[config.mk]
export PLATFORM = asap7
export DESIGN_NAME = fetch_stage
export DESIGN_NICKNAME = d
export VERILOG_FILES = /design/src/rtl/fetch_stage.sv
export SDC_FILE = /design/constraint.sdc
export NUM_CORES = 1
export LEC_CHECK = 0
export ABC_AREA = 1
export ABC_CLOCK_PERIOD_IN_PS = 340
export BUFFER_PORTS_ARGS = -buffer_cell BUFx2_ASAP7_75t_R
export CAP_MARGIN = 20
export CELL_PAD_IN_SITES_DETAIL_PLACEMENT = 2
export CELL_PAD_IN_SITES_GLOBAL_PLACEMENT = 2
export CORE_MARGIN = 1
export CORE_UTILIZATION = 31
export CORNER = TC
export CTS_CLUSTER_SIZE = 8
export DETAILED_ROUTE_END_ITERATION = 6
export MAX_ROUTING_LAYER = M5
export PLACE_DENSITY_LB_ADDON = 0.1
export SYNTH_ARGS = -nofsm -noshare
export SYNTH_HDL_FRONTEND = slang
export SYNTH_SLANG_ARGS = --single-unit
[constraint.sdc]
# times in ps, capacitances in fF
create_clock -name clk -period 340 [get_ports clk]
set_clock_uncertainty 5 [all_clocks]
set_input_delay 34 -clock clk [delete_from_list [all_inputs] [get_ports clk]]
set_output_delay 34 -clock clk [all_outputs]
set_load 10 [all_outputs]
[src/rtl/fetch_stage.sv]
// Instruction-fetch stage: owns the PC, selects sequential/branch/jump successor,
// and registers the fetched word into the IF/ID pipeline register.
module fetch_stage #(
  parameter logic [31:0] RESET_PC = 32'h0000_0000
) (
  input  logic        clk,
  input  logic        rst,
  input  logic [31:0] instr,
  input  logic        stall,
  input  logic        branch_taken,
  input  logic [31:0] branch_target,
  input  logic        jump,
  output logic [31:0] pc,
  output logic [31:0] if_id_instr,
  output logic [31:0] if_id_pc_plus4,
  output logic        if_id_valid
);

  typedef enum logic {
    BUBBLE = 1'b0,
    VALID  = 1'b1
  } slot_e;

  logic [31:0] pc_q, pc_d;
  logic [31:0] instr_q, instr_d;
  logic [31:0] pc4_q, pc4_d;
  slot_e       slot_q, slot_d;

  logic [31:0] pc_plus4;
  logic [31:0] jump_target;

  assign pc_plus4    = pc_q + 32'd4;
  assign jump_target = {pc4_q[31:28], instr_q[25:0], 2'b00};

  // Branch is the oldest redirect, so it outranks jump; both outrank stall.
  always_comb begin
    // NOTE: every next-state signal gets a hold default first so no path leaves it unassigned (no latches).
    pc_d    = pc_q;
    instr_d = instr_q;
    pc4_d   = pc4_q;
    slot_d  = slot_q;
    if (branch_taken) begin
      pc_d    = {branch_target[31:2], 2'b00};
      instr_d = '0;
      pc4_d   = '0;
      slot_d  = BUBBLE;
    end else if (jump && (slot_q == VALID)) begin
      pc_d    = jump_target;
      instr_d = '0;
      pc4_d   = '0;
      slot_d  = BUBBLE;
    end else if (!stall) begin
      pc_d    = pc_plus4;
      instr_d = instr;
      pc4_d   = pc_plus4;
      slot_d  = VALID;
    end
  end

  // NOTE: state registers use non-blocking assignments so all flops update together at the edge.
  always_ff @(posedge clk or negedge rst) begin
    if (!rst) begin
      pc_q    <= RESET_PC;
      instr_q <= '0;
      pc4_q   <= '0;
      slot_q  <= BUBBLE;
    end else begin
      pc_q    <= pc_d;
      instr_q <= instr_d;
      pc4_q   <= pc4_d;
      slot_q  <= slot_d;
    end
  end

  assign pc             = pc_q;
  assign if_id_instr    = instr_q;
  assign if_id_pc_plus4 = pc4_q;
  assign if_id_valid    = (slot_q == VALID);

endmodule

==> results.md <==
- Max Cap Viol: 0
- Critical Path AT: 356 ps
- Row count: 59
- Max stage delay on crit path: 81 ps
- Die Y: between 15 and 20 um
- Avg WL per Cell: 2.240 um
- Register clock-pin slew on the reported worst setup and hold paths: 33 ps
- Pwr Total: 913.1 uW
- Iter 0 DRT Violations: 64
- DR vias/cell: 6.119
- Slowest CP cell: DFFASRHQNx1
- Cell count after synthesis: between 500 and 600
- Most used cell, CP: NOR2x1
- Final WL: 2.386 mm
- H-tree depth: 3
- Final Critical Period: 311.4 ps
- Worst r2r src: pc[5]
- Critical path required time: 385 ps
- Total CTS buffers: 9
- Worst slew margin: between 30% and 40%
- Mapped Area: roughly 81 um^2
- Worst vdd ir: 2.686 mV
- Core area: 256.3 um^2
- Clk buf depth: 2
- Seq. cell area: about 35 um^2
- Critical path endpoint category: register
- R2r setup slk: 29 ps
- Vias in the first global route: slightly below 7000
- Area of the multi-input gates: 37.65 um^2
- Avg Cell Area, Syn: 0.1387 um^2
- Post-synthesis sequential area ratio: 43.61%
- Synth area leaders: DFFASRHQNx1 (44%), AO22x1 (7.0%), AOI21x1 (6.5%)
- Worst-Skew Late Latency: about 69 ps
- Port Buf Inserts: 159
- RSZ-0062 raised after global routing: no
- FF+latch count, synth: just over 90
- Run status: complete, no violations
- Final antenna-violating net count: 0
- Hpwl dp: 1.718 mm
- Setup violations, final: 0
- GP Congestion: 0.5966
- Clock tree sinks: 93
- Final setup TNS: 0 ps
- # diodes: 0
- Yosys top cell area share: 43.61%
- Reg2reg end: pc[31]
- Ys flop type: DFFASRHQNx1
- Crit path to: pc[31]
- WS Path Type: reg2reg
- IO Count: 166
- Ys Warns: 1
- Post-synth ARST share: between 90% and 100%
- Period Utilization, post-route: around nine tenths
- Area Growth Syn to Fin: 35.38%
- Worst setup SP type: register
- Yosys top cell by area: DFFASRHQNx1
- Grt total ovfl: 0
- Fin. max-slew vios: 0
- Crit. Startpoint: pc[5]
- Leak: 0.07219 uW
- Number of fill cells: 1728
- Via count: about 6500
- Total track usage: about an eighth
- Final hold vios: 0
- Worst-path maximum fanout: 4
- Largest net degree at the start of global routing: 101
- Die area: about 330 um^2
- DR pass1 iterations: 4
- Hold Crit Class: in2reg
- # Post-CTS Setup Buffers: 0
- Critical path cell sequence: NOR2x1 > NAND2x2 > NOR2x1 > NAND2x1 > NOR2x2 > XOR2x2 > OAI21x1 > AOI21x1
- PwrDens: 8342 nW/um^2
- Library cells used by synthesis: 31
- Reg2reg path depth: 8
- Fmax: 3212 MHz
- Post-CTS Hold Fix Bufs: around 120
- Worst Max-Slew Pin Slew: 196.5 ps
- CTS tree: built
- Share of layout cells above drive strength 1: 41.92%
- Post-cts resize count: 0
- Initial Util: 31.54%
- Chip Width: approximately 18 um
- Clk root buf: BUFx4
- DRC: 0
- First-pass GRT wire length: between 3 and 4 mm
- Nets: 1011
stage by stage:
stage	instance area [um^2]	utilization, %	setup slack (ps)	hold WS [ps]	std cells
2_1_floorplan	85.00	-	57.06	7.837	678
3_3_place_gp	98.66	38.49	33.78	47.78	933
3_5_place_dp	98.66	38.49	31.05	48.91	933
4_1_cts	109.5	42.70	26.19	4.338	1065
5_1_grt	109.5	42.70	13.24	2.052	1065
6_report	109.5	42.70	28.64	6.439	1065
how the worst min path moves through the flow:
stage                     startpoint              to  slack, ps  cells past startpoint
final                       instr[4]  if_id_instr[4]          6                      4
after global routing        instr[5]  if_id_instr[5]          2                      4
after CTS                   instr[5]  if_id_instr[5]          4                      4
after detailed placement         rst  if_id_instr[4]         49                      1
after global placement           rst  if_id_instr[4]         48                      1
after floorplan                  rst  if_id_instr[0]          8                      0
logic make-up after synthesis:
family / synth area share, %
other cells: 0.1082
simple gates: 15.08
xor+xnor: 3.986
flops: 43.61
compound gates: 27.50
buf+inv: 9.720
registers in the layout (all words and copies together) (netlist names):
name	count
if_id_instr	32
if_id_pc_plus4	30
if_id_valid	1
pc	30
cell usage after synthesis (all sizes together), types with 5 or more instances:
cell type	count
INV	110
NAND2	50
AO22	46
DFFASRHQN	93
AO21	25
BUF	37
OR3	8
AOI22	5
AOI21	45
OAI22	9
OA21	30
NOR2	48
OAI21	24
XOR2	20
AND2	20
worst max-delay path: cells and delay by family (launching register included):
family,cells,cell delay [ps]
compound gates,2,23
xor+xnor,1,40
flops,1,81
simple gates,5,138
layout by cell type, fill, tap and decap left out, drive strengths merged:
master,n
TIEHI,93
OAI21,24
OR3,8
OA21,30
OAI22,9
AND3,3
CKINVDC,2
NAND2,50
AO21,25
AOI21,45
AO32,1
XOR2,20
TIELO,4
INV,113
NOR2,48
AOI22,5
DFFASRHQN,93
AO22,46
NAND3,2
BUF,301
OA22,4
AND2,20
OA211,1
layout make-up:
type | instances | share of cell area (%)
Timing Repair Buffer | 290 | 19.79
Tie cell | 97 | 3.876
Clock inverter | 5 | 0.9191
Tap cell | 118 | 3.144
Inverter | 110 | 4.449
Sequential cell | 93 | 32.21
Clock buffer | 11 | 1.212
Multi-Input combinational cell | 341 | 34.39
routing by layer:
metal	track usage, %	wire, um
M7	-	0
M6	-	0
M5	2.481	88
M4	2.700	154
M3	19.03	1192
M2	19.45	951
report_power, final:
| part | leakage [uW] | total (uW) | internal, uW | switching, uW |
|---|---|---|---|---|
| logic | 0.0547 | 393 | 132 | 261 |
| registers | 0.0150 | 304 | 270 | 34.1 |
| clock network | 0.00244 | 216 | 83.8 | 133 |
Power figures use the tool's default switching activity.
